File: config.mk
export PLATFORM = ihp-sg13g2
export DESIGN_NAME = led_pwm_flat
export DESIGN_NICKNAME = d
export VERILOG_FILES = /design/src/rtl/led_pwm_if.sv /design/src/rtl/led_pwm.sv /design/src/flat_wrapper.sv
export SDC_FILE = /design/constraint.sdc
export NUM_CORES = 1
export LEC_CHECK = 0
export BUFFER_PORTS_ARGS = -buffer_cell sg13g2_buf_2
export CAP_MARGIN = 20
export CORE_MARGIN = 20
export CORE_UTILIZATION = 40
export DETAILED_ROUTE_END_ITERATION = 10
export SYNTH_ARGS = -nofsm -noshare
export SYNTH_HDL_FRONTEND = slang
export SYNTH_SLANG_ARGS = --single-unit
File: constraint.sdc
create_clock -name clk -period 1.3 [get_ports clk]
set_input_delay 0.13 -clock clk [delete_from_list [all_inputs] [get_ports clk]]
set_output_delay 0.13 -clock clk [all_outputs]
set_load 0.005 [all_outputs]
File: src/rtl/led_pwm_if.sv
// Pipelined Wishbone bus bundle used by led_pwm: 32-bit address/data, byte selects.
interface wb_if;
  logic        cyc;
  logic        stb;
  logic        we;
  logic [31:0] adr;
  logic [3:0]  sel;
  logic [31:0] dat_m;
  logic [31:0] dat_s;
  logic        ack;
  logic        err;
  logic        stall;

  modport slave  (input cyc, stb, we, adr, sel, dat_m, output dat_s, ack, err, stall);
  modport master (output cyc, stb, we, adr, sel, dat_m, input dat_s, ack, err, stall);
endinterface

File: src/rtl/led_pwm.sv
// led_pwm: Wishbone-mapped LED driver, static or PWM per channel, registered LED outputs.
// Optional blink gating (BLINK/BLINK_DIV registers) is built when LED_PWM_BLINK_EN is defined.
module led_pwm #(
  parameter int size      = 32'h0000_1000,
  parameter int channels  = 8,
  parameter int pwm_width = 8
) (
  input  logic                clk,
  input  logic                rst,
  wb_if.slave                 wb,
  output logic [channels-1:0] led
);

  localparam logic [31:0] OFF_OUT       = 32'h0000_0000;
  localparam logic [31:0] OFF_MODE      = 32'h0000_0004;
  localparam logic [31:0] OFF_PRESCALE  = 32'h0000_0008;
  localparam logic [31:0] OFF_BLINK     = 32'h0000_000C;
  localparam logic [31:0] OFF_BLINK_DIV = 32'h0000_0010;
  localparam logic [31:0] DUTY_BASE     = 32'h0000_0100;

  function automatic logic [31:0] byte_merge(input logic [31:0] old_v,
                                             input logic [31:0] new_v,
                                             input logic [3:0]  sel_v);
    logic [31:0] res;
    res = old_v;
    for (int b = 0; b < 4; b++) begin
      if (sel_v[b]) res[8*b +: 8] = new_v[8*b +: 8];
      else          res[8*b +: 8] = old_v[8*b +: 8];
    end
    return res;
  endfunction

  logic [31:0]          w_off;
  logic [31:0]          w_word;
  logic [31:0]          w_rdata;
  logic [31:0]          w_wdata;
  logic                 w_req;
  logic                 w_wr;
  logic                 w_prescale_wr;
  logic                 w_tick;
  logic                 w_wrap;
  logic                 w_unused;
  logic [channels-1:0]  w_duty_hit;
  logic [channels-1:0]  w_led;

  logic                 r_ack;
  logic [31:0]          r_dat_s;
  logic [channels-1:0]  r_out;
  logic [channels-1:0]  r_mode;
  logic [channels-1:0]  r_led;
  logic [15:0]          r_prescale;
  logic [15:0]          r_pre_cnt;
  logic [pwm_width-1:0] r_pwm_cnt;
  logic [pwm_width-1:0] r_duty [channels];

`ifdef LED_PWM_BLINK_EN
  logic [channels-1:0]  r_blink;
  logic [15:0]          r_blink_div;
  logic [15:0]          r_blk_cnt;
  logic                 r_phase;
`endif

  assign w_req         = wb.cyc & wb.stb;
  assign w_wr          = w_req & wb.we;
  assign w_off         = wb.adr % 32'(size);
  assign w_word        = {w_off[31:2], 2'b00};
  assign w_prescale_wr = w_wr & (w_word == OFF_PRESCALE);
  assign w_wdata       = byte_merge(w_rdata, wb.dat_m, wb.sel);
  assign w_tick        = (r_pre_cnt == r_prescale);
  assign w_wrap        = w_tick & (&r_pwm_cnt);
  // Fields narrower than 32 bits leave the upper merge bits and byte-offset bits unconsumed.
  assign w_unused      = ^{w_off[1:0], w_wdata};

  assign wb.ack   = r_ack;
  assign wb.dat_s = r_dat_s;
  assign wb.err   = 1'b0;
  assign wb.stall = 1'b0;
  assign led      = r_led;

  // Per-channel DUTY address match.
  always_comb begin
    w_duty_hit = '0;
    for (int i = 0; i < channels; i++) begin
      w_duty_hit[i] = (w_word == DUTY_BASE + 32'd4 * 32'(i));
    end
  end

  // Read mux; also the base value for byte-masked writes.
  always_comb begin
    w_rdata = 32'd0;
    case (w_word)
      OFF_OUT:       w_rdata = 32'(r_out);
      OFF_MODE:      w_rdata = 32'(r_mode);
      OFF_PRESCALE:  w_rdata = 32'(r_prescale);
`ifdef LED_PWM_BLINK_EN
      OFF_BLINK:     w_rdata = 32'(r_blink);
      OFF_BLINK_DIV: w_rdata = 32'(r_blink_div);
`endif
      default:       w_rdata = 32'd0;
    endcase
    for (int i = 0; i < channels; i++) begin
      w_rdata = w_rdata | (w_duty_hit[i] ? 32'(r_duty[i]) : 32'd0);
    end
  end

  // Bus response: one ack per accepted request, read data in the ack cycle.
  always_ff @(posedge clk) begin
    if (rst) begin
      r_ack   <= 1'b0;
      r_dat_s <= 32'd0;
    end else begin
      r_ack   <= w_req;
      r_dat_s <= (w_req & ~wb.we) ? w_rdata : 32'd0;
    end
  end

  // Control register file.
  always_ff @(posedge clk) begin
    if (rst) begin
      r_out      <= '0;
      r_mode     <= '0;
      r_prescale <= 16'd0;
      for (int i = 0; i < channels; i++) r_duty[i] <= '0;
`ifdef LED_PWM_BLINK_EN
      r_blink     <= '0;
      r_blink_div <= 16'd0;
`endif
    end else if (w_wr) begin
      case (w_word)
        OFF_OUT:       r_out       <= w_wdata[channels-1:0];
        OFF_MODE:      r_mode      <= w_wdata[channels-1:0];
        OFF_PRESCALE:  r_prescale  <= w_wdata[15:0];
`ifdef LED_PWM_BLINK_EN
        OFF_BLINK:     r_blink     <= w_wdata[channels-1:0];
        OFF_BLINK_DIV: r_blink_div <= w_wdata[15:0];
`endif
        default:       r_out       <= r_out;
      endcase
      for (int i = 0; i < channels; i++) begin
        if (w_duty_hit[i]) r_duty[i] <= w_wdata[pwm_width-1:0];
        else               r_duty[i] <= r_duty[i];
      end
    end else begin
      r_out <= r_out;
    end
  end

  // Prescaler and PWM counter; a PRESCALE write restarts the prescaler.
  always_ff @(posedge clk) begin
    if (rst) begin
      r_pre_cnt <= 16'd0;
      r_pwm_cnt <= '0;
    end else begin
      if (w_prescale_wr || w_tick) r_pre_cnt <= 16'd0;
      else                         r_pre_cnt <= r_pre_cnt + 16'd1;
      if (w_tick) r_pwm_cnt <= r_pwm_cnt + pwm_width'(1'b1);
      else        r_pwm_cnt <= r_pwm_cnt;
    end
  end

`ifdef LED_PWM_BLINK_EN
  // Blink phase: toggles after BLINK_DIV+1 PWM periods.
  always_ff @(posedge clk) begin
    if (rst) begin
      r_blk_cnt <= 16'd0;
      r_phase   <= 1'b0;
    end else if (w_wrap) begin
      if (r_blk_cnt == r_blink_div) begin
        r_blk_cnt <= 16'd0;
        r_phase   <= ~r_phase;
      end else begin
        r_blk_cnt <= r_blk_cnt + 16'd1;
      end
    end else begin
      r_blk_cnt <= r_blk_cnt;
    end
  end
`endif

  // Per-channel LED level before the output register.
  always_comb begin
    w_led = '0;
    for (int i = 0; i < channels; i++) begin
      w_led[i] = r_mode[i] ? (r_pwm_cnt < r_duty[i]) : r_out[i];
`ifdef LED_PWM_BLINK_EN
      w_led[i] = w_led[i] & ~(r_blink[i] & ~r_phase);
`endif
    end
  end

  // Glitch-free LED outputs.
  always_ff @(posedge clk) begin
    if (rst) r_led <= '0;
    else     r_led <= w_led;
  end

endmodule

File: src/flat_wrapper.sv
// flat-port wrapper written by rule: the top's interface ports become plain ports
module led_pwm_flat 
#(
  parameter int size      = 32'h0000_1000,
  parameter int channels  = 8,
  parameter int pwm_width = 8
)
  (clk, rst, led, wb_cyc, wb_stb, wb_we, wb_adr, wb_sel, wb_dat_m, wb_dat_s, wb_ack, wb_err, wb_stall);
  wb_if wb_i ();
  input  logic clk;
  input  logic rst;
  output logic [channels-1:0] led;
  input wire logic [$bits(wb_i.cyc)-1:0] wb_cyc;
  input wire logic [$bits(wb_i.stb)-1:0] wb_stb;
  input wire logic [$bits(wb_i.we)-1:0] wb_we;
  input wire logic [$bits(wb_i.adr)-1:0] wb_adr;
  input wire logic [$bits(wb_i.sel)-1:0] wb_sel;
  input wire logic [$bits(wb_i.dat_m)-1:0] wb_dat_m;
  output wire logic [$bits(wb_i.dat_s)-1:0] wb_dat_s;
  output wire logic [$bits(wb_i.ack)-1:0] wb_ack;
  output wire logic [$bits(wb_i.err)-1:0] wb_err;
  output wire logic [$bits(wb_i.stall)-1:0] wb_stall;
  assign wb_i.cyc = wb_cyc;
  assign wb_i.stb = wb_stb;
  assign wb_i.we = wb_we;
  assign wb_i.adr = wb_adr;
  assign wb_i.sel = wb_sel;
  assign wb_i.dat_m = wb_dat_m;
  assign wb_dat_s = wb_i.dat_s;
  assign wb_ack = wb_i.ack;
  assign wb_err = wb_i.err;
  assign wb_stall = wb_i.stall;
  led_pwm #(.size(size), .channels(channels), .pwm_width(pwm_width)) u_core (.clk(clk), .rst(rst), .wb(wb_i), .led(led));
endmodule
==> impl_metrics.tcl, run 1 <==
set metrics [dict create \
    outcome "finished with violations" \
    violations "max-fanout violations, negative setup slack" \
    wl_per_cell_um 27.0 \
    tightest_slew_ps 313 \
    fill_cells 1988 \
    clockRootBuffer "buf_8" \
    drc_errors 0 \
    routed_wl_um 39000 \
    finalWorstSetupSlack_ps -172 \
    synth_area_leaders "dfrbpq_1 48%, o21ai_1 7.3%, nand2_1 6.0%" \
    p_sw_mw 1.98 \
    hpwlAfterDp_um 30700 \
    drv_fanout 1 \
    vias_per_cell 5.72 \
    synth.cell_area_um2 15000 \
    die_h_um 233 \
    clkSinkCount 145 \
    coreArea_um2 36500 \
    critPathKind "reg -> reg" \
    final_cell_area_um2 20600 \
    path_cells "xnor2_1 > nand4_1 > nor4_2 > buf_8 > and4_2 > nand3_1 > nor2_2 > mux2_1" \
    cp_max_fo 2 \
    setup_viol 24 \
    cp-end-kind "flop" \
    finalHoldViolCount 0 \
    power_mw 12.0 \
    p_int_mw 9.98 \
    grt_start_max_net_pins 17 \
    finalClockSkew_ps 9.04 \
    dieArea_um2 54500 \
    fin_crit_sh_pct 113 \
    antenna_cells 0 \
    synth_ff_type "dfrbpq_1" \
    synth-seq-cells 145 \
    vdd_drop_max_uv 26300 \
    grt_pass1_vias 8245 \
    ant_nets 0 \
    synth_cells 962 \
    crit_path_top_delay_cell "nor4_2" \
    start_util_pct 41.0 \
    std_cell_rows 50 \
    grt.total_usage_pct 9.40 \
    slowest_delay_ps 220 \
    n_tap_cell 0 \
    seq_area_frac_synth_pct 47.5 \
    die_w_um 233 \
    p_seq_share_pct 50.7 \
    netlist.area_leader.share_pct 47.5 \
    first_iter_violations 562 \
    avgSynthCellArea_um2 15.5 \
    clkPwrFrac_pct 44.7 \
    syn2layout_area_growth_pct 37.8 \
    antenna_found_initial 0 \
    total_leakage_power_nw 1120 \
    cts_tree "built" \
    place.gp.congestion 0.510 \
    drv_slew 0 \
    clockBufferDepth 3 \
    p_per_area_nw_per_um2 580 \
    detailedRoute.firstPassIterationCount 5 \
    path_clk_slew_ps 30 \
    cp_num_buf_inv 1 \
    hold_path.class "in -> reg" \
    worstPathArrival_ps 1720 \
    p_comb_share_pct 4.6 \
    yosys_warnings 1 \
    fin_nets 1506 \
    critPathLaunchType "flop" \
    cap_violations 0 \
    fin_crit_ps 1470 \
    fin_util_pct 56.5 \
    cp_top_family "simple AND/OR/NAND/NOR gates" \
    cts_buffers 49 \
    cp.required_ps 1550 \
    clk-insertion-delay-late_ps 370 \
    fmax_mhz 679 \
    via_count 8266 \
    io_buffers 57 \
    rsz0062_at_grt "true" \
    hold_slack_ps 35.9 \
    sw_frac_of_total_pct 16.6 \
    place_ws_ps -402 \
    synth_area_leader_cell "dfrbpq_1" \
    placed_area_um2 18300 \
    grt_pass1_wl_um 58100 \
    ys_types 37 \
    slew_headroom_pct 87.5 \
    num_io_pins 116 \
    htree_levels 5 \
    grt_overflow_total 0 \
    layout-drive-gt1-share_pct 18.1 \
]
[worst register-to-register path: stages (launching register included)]
cell      delay (ps)
dfrbpq_2         190
xnor2_1          100
nand4_1          160
nor4_2           220
buf_8            130
and4_2           180
nand3_1          120
nor2_2            80
mux2_1           160
[through the flow]
stage / cells / setup TNS, ps
2_1_floorplan: 1123 / -253
3_3_place_gp: 1352 / -22710
3_5_place_dp: 1352 / -24880
4_1_cts: 1429 / -2890
5_1_grt: 1446 / -5330
6_report: 1446 / -2160
[per-layer routing]
| layer | wire length [um] | GRT usage [%] | share of wire (%) |
|---|---|---|---|
| Metal2 | 19900 | 23.1 | 51 |
| Metal3 | 17400 | 15.2 | 45 |
| Metal4 | 1750 | 0.112 | 4.5 |
| Metal5 | 9 | 0 | 0.023 |
[logic make-up after synthesis]
kind of cell / synth area share [%]
flops: 47.5
other cells: 0.0971
mux: 2.94
compound gates: 13.9
simple gates: 24.9
buf+inv: 6.88
xor+xnor: 3.69
[registers in the layout, indices dropped and copies added (netlist names)]
| name | count |
|---|---|
| u_core.wb.ack | 1 |
| u_core.r_prescale | 16 |
| u_core.r_duty | 64 |
| u_core.led | 8 |
| u_core.r_pre_cnt | 16 |
| u_core.r_mode | 8 |
| u_core.r_out | 8 |
| u_core.r_pwm_cnt | 8 |
| u_core.wb.dat_s | 16 |
[repair_timing]
action,CTS,global route
cloned,0,0
endpoints found under the hold margin,8,0
hold buffers,8,0
resized for setup,26,56
setup buffers,6,19
endpoints found under the setup margin,41,91
pin swaps,15,48
[power by group through the flow]
stage | Sequential [mW] | Clock, mW | Combinational (mW)
final | 6.07 | 5.34 | 0.551
after global routing | 6.07 | 5.59 | 0.596
after CTS | 6.06 | 5.36 | 0.500
after detailed placement | 6.11 | 0 | 0.476
after global placement | 6.11 | 0 | 0.471
after floorplan | 6.11 | 0 | 0.267
[area by class of cell]
cell class | instances | area [um^2] | area share (%)
clock inverter | 15 | 81.6 | 0.396
inverter | 24 | 143 | 0.695
sequential | 145 | 7150 | 34.7
timing repair buffer | 352 | 3590 | 17.4
tie | 163 | 1180 | 5.74
multi-input combinational | 698 | 6960 | 33.8
clock buffer | 49 | 1500 | 7.30
[cell usage after synthesis (10+ instances only)]
master    instances
buf_1            51
nor2_1           52
xnor2_1          28
nor3_1           15
inv_1            23
o21ai_1         120
a221oi_1         15
buf_2            22
xor2_1           10
mux2_1           20
a21oi_1          52
nand2_1         124
nand3_1          67
dfrbpq_1        145
nor2b_1          32
buf_4            16
and2_1           31
nand2b_1         36
nand4_1          18
a22oi_1          19
[worst paths after layout]
kind	from	slack, ps	end	depth (start not counted)
worst max-delay path	u_core.r_prescale[12]	-170	u_core.r_pwm_cnt[7]	8
worst min-delay path	wb_cyc	40	u_core.wb.ack	3
worst max register to register	u_core.r_prescale[12]	-170	u_core.r_pwm_cnt[7]	8
worst min register to register	u_core.r_duty[3][2]	310	u_core.r_duty[3][2]	2
[cell usage in the layout (no fill, tap or decap), types with 5 or more instances in the layout]
master,Yosys,final
buf_1,51,198
tiehi,1,145
nand2_1,124,124
o21ai_1,120,120
dfrbpq_1,145,120
buf_2,22,91
nand3_1,67,67
buf_8,4,60
nor2_1,52,50
a21oi_1,52,45
inv_1,23,36
nand2b_1,36,35
and2_1,31,30
nor2b_1,32,28
xnor2_1,28,28
dfrbpq_2,0,25
buf_4,16,23
buf_16,0,21
mux2_1,20,20
a22oi_1,19,19
nand4_1,18,18
tielo,1,18
a221oi_1,15,15
nor3_1,15,11
xor2_1,10,10
nor4_2,3,8
and3_1,8,8
dlygate4sd3_1,0,8
nor3_2,3,7
or2_1,7,7
a21o_1,8,7
a21oi_2,0,7
nand3b_1,6,6
or3_1,6,5
Power figures use the tool's default switching activity.
==> run 2: changes to the inputs <==
ABC_AREA = 1   (was default)
==> impl_metrics.tcl, run 2 <==
set metrics [dict create \
    n_tap_cell 0 \
    synth_cells 1029 \
    p_int_mw 10.0 \
    htree_levels 5 \
    fill_cells 2065 \
    layout-drive-gt1-share_pct 16.6 \
    path_cells "inv_2 > nor3_2 > nand4_1 > nor3_2 > nand4_1 > nor3_2 > nand2_2 > nand2_2 > nor2b_2" \
    grt_pass1_vias 8330 \
    metal2_usage_pct 21.2 \
    final_cell_area_um2 19400 \
    crit_path_top_delay_cell "dfrbpq_1" \
    drv_slew 0 \
    avgSynthCellArea_um2 14.2 \
    rsz0062_at_grt "true" \
    cap_violations 0 \
    mostFrequentLayoutCell "nand2_1" \
    violations "max-fanout violations, negative setup slack" \
    hold_slack_ps 31.4 \
    finalClockSkew_ps 12.0 \
    p_seq_share_pct 51.1 \
    die_w_um 231 \
    place_ws_ps -361 \
    drv_fanout 1 \
    tightest_slew_ps 262 \
    cts_tree "built" \
    drc_errors 0 \
    metal4_usage_pct 0.349 \
    vdd_drop_max_uv 22800 \
    via_count 8273 \
    synth-seq-cells 145 \
    num_io_pins 116 \
    slowest_delay_ps 200 \
    grt_start_max_net_pins 17 \
    cts_buffers 49 \
    fmax_mhz 746 \
    setup_viol 3 \
    clk-insertion-delay-late_ps 370 \
    synth_area_leaders "dfrbpq_1 49%, nand2_1 11%, o21ai_1 6.5%" \
    synth.cell_area_um2 14600 \
    power_mw 12.0 \
    worstPathArrival_ps 1590 \
    fin_crit_ps 1340 \
    largest_reg_flops 64 \
    outcome "finished with violations" \
    path_common_cell "nor3_2" \
    antenna_found_initial 0 \
    ant_nets 0 \
    fin_crit_sh_pct 103 \
    p_comb_share_pct 4.6 \
    critPathKind "reg -> reg" \
    routed_wl_um 37200 \
    use_metal3_pct 15.8 \
    coreArea_um2 35400 \
    clkSinkCount 145 \
    antenna_cells 0 \
    hold_path.class "in -> reg" \
    sw_frac_of_total_pct 17.0 \
    grt_pass1_wl_um 56500 \
    finalHoldViolCount 0 \
    clkPwrFrac_pct 44.3 \
    io_buffers 57 \
    netlist.area_leader.share_pct 48.5 \
    clockRootBuffer "buf_8" \
    grt.total_usage_pct 9.19 \
    p_sw_mw 2.05 \
    syn2layout_area_growth_pct 32.4 \
    placed_area_um2 17500 \
    synth_ff_type "dfrbpq_1" \
    total_leakage_power_nw 1090 \
    clockBufferDepth 3 \
    fin_nets 1493 \
    p_per_area_nw_per_um2 622 \
    regMostFlops "u_core.r_duty" \
    ys_top_cells_by_count "228 x nand2_1, 145 x dfrbpq_1, 105 x o21ai_1" \
    final_cell_mix "219 x nand2_1, 145 x tiehi, 142 x dfrbpq_1" \
    die_h_um 231 \
    first_iter_violations 509 \
    dieArea_um2 53500 \
    wl_per_cell_um 25.9 \
    ys_types 33 \
    yosysMostFrequentCell "nand2_1" \
    detailedRoute.firstPassIterationCount 5 \
    std_cell_rows 49 \
    hpwlAfterDp_um 29400 \
    path_clk_slew_ps 30 \
    grt_overflow_total 0 \
    start_util_pct 41.4 \
    seq_area_um2 7110 \
    yosys_warnings 1 \
    vias_per_cell 5.77 \
    cp.required_ps 1550 \
    place.gp.congestion 0.546 \
    cp-end-kind "flop" \
    seq_area_frac_synth_pct 48.5 \
    cp_max_fo 4 \
    critPathLaunchType "flop" \
    multiInputGateArea_um2 6440 \
    synth_area_leader_cell "dfrbpq_1" \
    slew_headroom_pct 89.6 \
    finalWorstSetupSlack_ps -39.7 \
    busiest_layer "Metal2" \
]
==> run 2: cell count changes after synthesis, sizes merged, moves of 20 or more <==
cell   before  now
nor3       18   39
buf        93   73
nand4      18   68
and2       31    2
nand3      67   40
nor2b      32    7
mux2       20    0
inv        24  106
a22oi      19   43
nand2     128  239
==> run 2: cell type report <==
type,instances,area share [%]
clock inverter,15,0.421
sequential,145,36.7
inverter,106,3.15
multi-input combinational,703,33.2
tie,163,6.10
timing repair buffer,252,12.7
clock buffer,49,7.76
==> run 2: final timing paths <==
check / from / endpoint / slack (ps) / cells after the start
hold reg to reg: u_core.r_pwm_cnt[1] / u_core.r_pwm_cnt[1] / 300 / 1
hold / removal: wb_sel[1] / u_core.r_prescale[9] / 30 / 4
setup reg to reg: u_core.r_pre_cnt[3] / u_core.r_pre_cnt[15] / -40 / 9
setup / recovery: u_core.r_pre_cnt[3] / u_core.r_pre_cnt[15] / -40 / 9
==> run 2: cell families after synthesis <==
logic type / share of synthesized area (%)
buffers and inverters: 8.28
flip-flops: 48.5
XOR/XNOR: 1.69
AO/OA/AOI/OAI: 13.9
other: 0.0992
AND/OR/NAND/NOR: 27.5
==> run 2: critical path: cells and delay by family (launching register included) <==
kind | cells | cell delay (ps)
and+or+nand+nor | 8 | 980
DFF | 1 | 200
buffers and inverters | 1 | 50
==> run 2: repair_timing <==
item,in CTS,in global routing
hold endpoints to repair,5,0
endpoints found under the setup margin,3,67
setup buffers,0,8
pin swaps,0,12
resized for setup,1,36
hold buffers,7,0
==> run 2: layer usage <==
metal	routed length [um]	part of all wire (%)
Metal4	2090	5.6
Metal2	17300	47
Metal3	17700	48
Metal5	97	0.26
==> run 2: power by group through the flow <==
stage	registers (mW)	clock network [mW]	logic [mW]
2_1_floorplan	6.18	0	0.301
3_3_place_gp	6.20	0	0.510
3_5_place_dp	6.20	0	0.515
5_1_grt	6.15	5.62	0.611
4_1_cts	6.15	5.38	0.530
6_report	6.15	5.34	0.554
==> run 2: through the flow <==
step	std cells	TNS, ps	utilization (%)
finish	1433	-72.6	54.8
global route	1433	-442	54.8
CTS	1425	-39.1	54.2
detailed placement	1354	-27720	49.4
global placement	1354	-25440	49.4
floorplan	1190	-38.9	-
==> run 3: changes to the inputs <==
ABC_AREA = default   (was 1)
BUFFER_PORTS_ARGS = -buffer_cell sg13g2_buf_1   (was -buffer_cell sg13g2_buf_2)
CELL_PAD_IN_SITES_DETAIL_PLACEMENT = 0   (was default)
CELL_PAD_IN_SITES_GLOBAL_PLACEMENT = 1   (was default)
PLACE_DENSITY_LB_ADDON = 0.1   (was default)
==> impl_metrics.tcl, run 3 (same netlist as run 1, synthesis figures left out) <==
set metrics [dict create \
    fin_nets 1518 \
    antenna_found_initial 0 \
    io_buffers 57 \
    cts_tree "built" \
    antenna_cells 0 \
    outcome "finished with violations" \
    dr_wl_metal3_um 19600 \
    num_io_pins 116 \
    grt_pass1_wl_um 61200 \
    grt.total_usage_pct 10.1 \
    fill_cells 2088 \
    hold_path.class "in -> reg" \
    wl_metal2_um 20700 \
    top_layer "Metal5" \
    n_tap_cell 0 \
    grt_pass1_vias 8332 \
    critPathKind "reg -> reg" \
    rsz0062_at_grt "true" \
    cap_violations 0 \
    dieArea_um2 54500 \
    mostFrequentLayoutCell "buf_1" \
    total_leakage_power_nw 1100 \
    tightest_slew_ps 340 \
    finalWorstSetupSlack_ps -145 \
    p_per_area_nw_per_um2 581 \
    clockBufferDepth 3 \
    fin_crit_ps 1440 \
    cp-end-kind "flop" \
    cts_buffers 49 \
    detailedRoute.firstPassIterationCount 5 \
    clkSinkCount 145 \
    die_h_um 233 \
    drv_fanout 1 \
    critPathLaunchType "flop" \
    layout-drive-gt1-share_pct 16.0 \
    vdd_drop_max_uv 8450 \
    start_util_pct 41.0 \
    regMostFlops "u_core.r_duty" \
    final_cell_mix "258 x buf_1, 145 x tiehi, 120 x nand2_1, 120 x o21ai_1, 120 x dfrbpq_1" \
    grt_overflow_total 0 \
    via_count 8150 \
    std_cell_rows 50 \
    fmax_mhz 692 \
    finalClockSkew_ps 6.17 \
    wl_metal4_um 1390 \
    path_clk_slew_ps 30 \
    first_iter_violations 536 \
    coreArea_um2 36500 \
    finalHoldViolCount 0 \
    violations "max-fanout violations, negative setup slack" \
    place_ws_ps -378 \
    slew_headroom_pct 86.4 \
    syn2layout_area_growth_pct 38.2 \
    wl_per_cell_um 28.6 \
    largest_reg_flops 64 \
    fin_util_pct 56.7 \
    die_w_um 233 \
    setup_viol 5 \
    worstPathArrival_ps 1700 \
    clockRootBuffer "buf_8" \
    ant_nets 0 \
    place.gp.congestion 0.519 \
    drv_slew 0 \
    htree_levels 5 \
    fin_crit_sh_pct 111 \
    hpwlAfterDp_um 33200 \
    cp.required_ps 1550 \
    cp_max_fo 2 \
    routed_wl_um 41700 \
    clk-insertion-delay-late_ps 370 \
    vias_per_cell 5.59 \
    grt_start_max_net_pins 17 \
    drc_errors 0 \
]
==> run 3: final timing paths <==
check        cells after the start            startpoint               endpoint  slack (ps)
max                              9  u_core.r_prescale[2]    u_core.r_pwm_cnt[7]        -140
max reg2reg                      9  u_core.r_prescale[2]    u_core.r_pwm_cnt[7]        -140
min                              4             wb_sel[1]  u_core.r_prescale[15]         100
min reg2reg                      2       u_core.r_out[3]        u_core.r_out[3]         310
==> run 3: cell type report <==
type                    instances  area [um^2]  share of cell area, %
inverters                      24          138                  0.667
repair buffers                364         3560                   17.2
clock inverters                15         81.6                  0.395
clock buffers                  49         1500                   7.28
tie cells                     163         1180                   5.73
flip-flops and latches        145         7150                   34.6
multi-input cells             698         7050                   34.1
==> run 3: power breakdown <==
group / internal [mW] / switching, mW / total (mW)
combinational: 0.223 / 0.316 / 0.540
sequential: 6.06 / 0.00785 / 6.07
clock: 3.68 / 1.71 / 5.39
total: 9.96 / 2.03 / 12.0
==> run 3: repair_timing <==
action,4_1_cts,5_1_grt
pin swaps,7,72
setup buffers,0,9
hold buffers,10,0
setup endpoints to repair,32,111
hold endpoints to repair,9,0
gates resized for setup,10,90
==> run 3: routing by layer <==
| layer | vias up | GRT usage [%] |
|---|---|---|
| Metal2 | 3714 | 23.5 |
| Metal1 | 4227 | - |
| Metal3 | 207 | 17.2 |
| Metal4 | 2 | 0.209 |
| Metal5 | - | 0 |
==> run 3: worst max-delay path, stage by stage (launching register included) <==
cell	delay, ps
dfrbpq_2	200
xnor2_1	90
nand4_1	160
nor4_2	140
buf_2	140
and4_2	190
nand3_1	80
buf_4	110
nor2_2	60
mux2_1	160
==> run 3: per-stage QoR <==
stage | instance area (um^2) | setup TNS [ps] | hold slack, ps | instances | total power, mW
2_1_floorplan | 16200 | -253 | 236 | 1123 | 6.38
3_3_place_gp | 18400 | -25510 | 291 | 1376 | 6.59
3_5_place_dp | 18400 | -27560 | 297 | 1376 | 6.59
4_1_cts | 20200 | -2250 | 76.9 | 1450 | 12.0
5_1_grt | 20700 | -3010 | 119 | 1458 | 12.3
6_report | 20700 | -407 | 98.7 | 1458 | 12.0
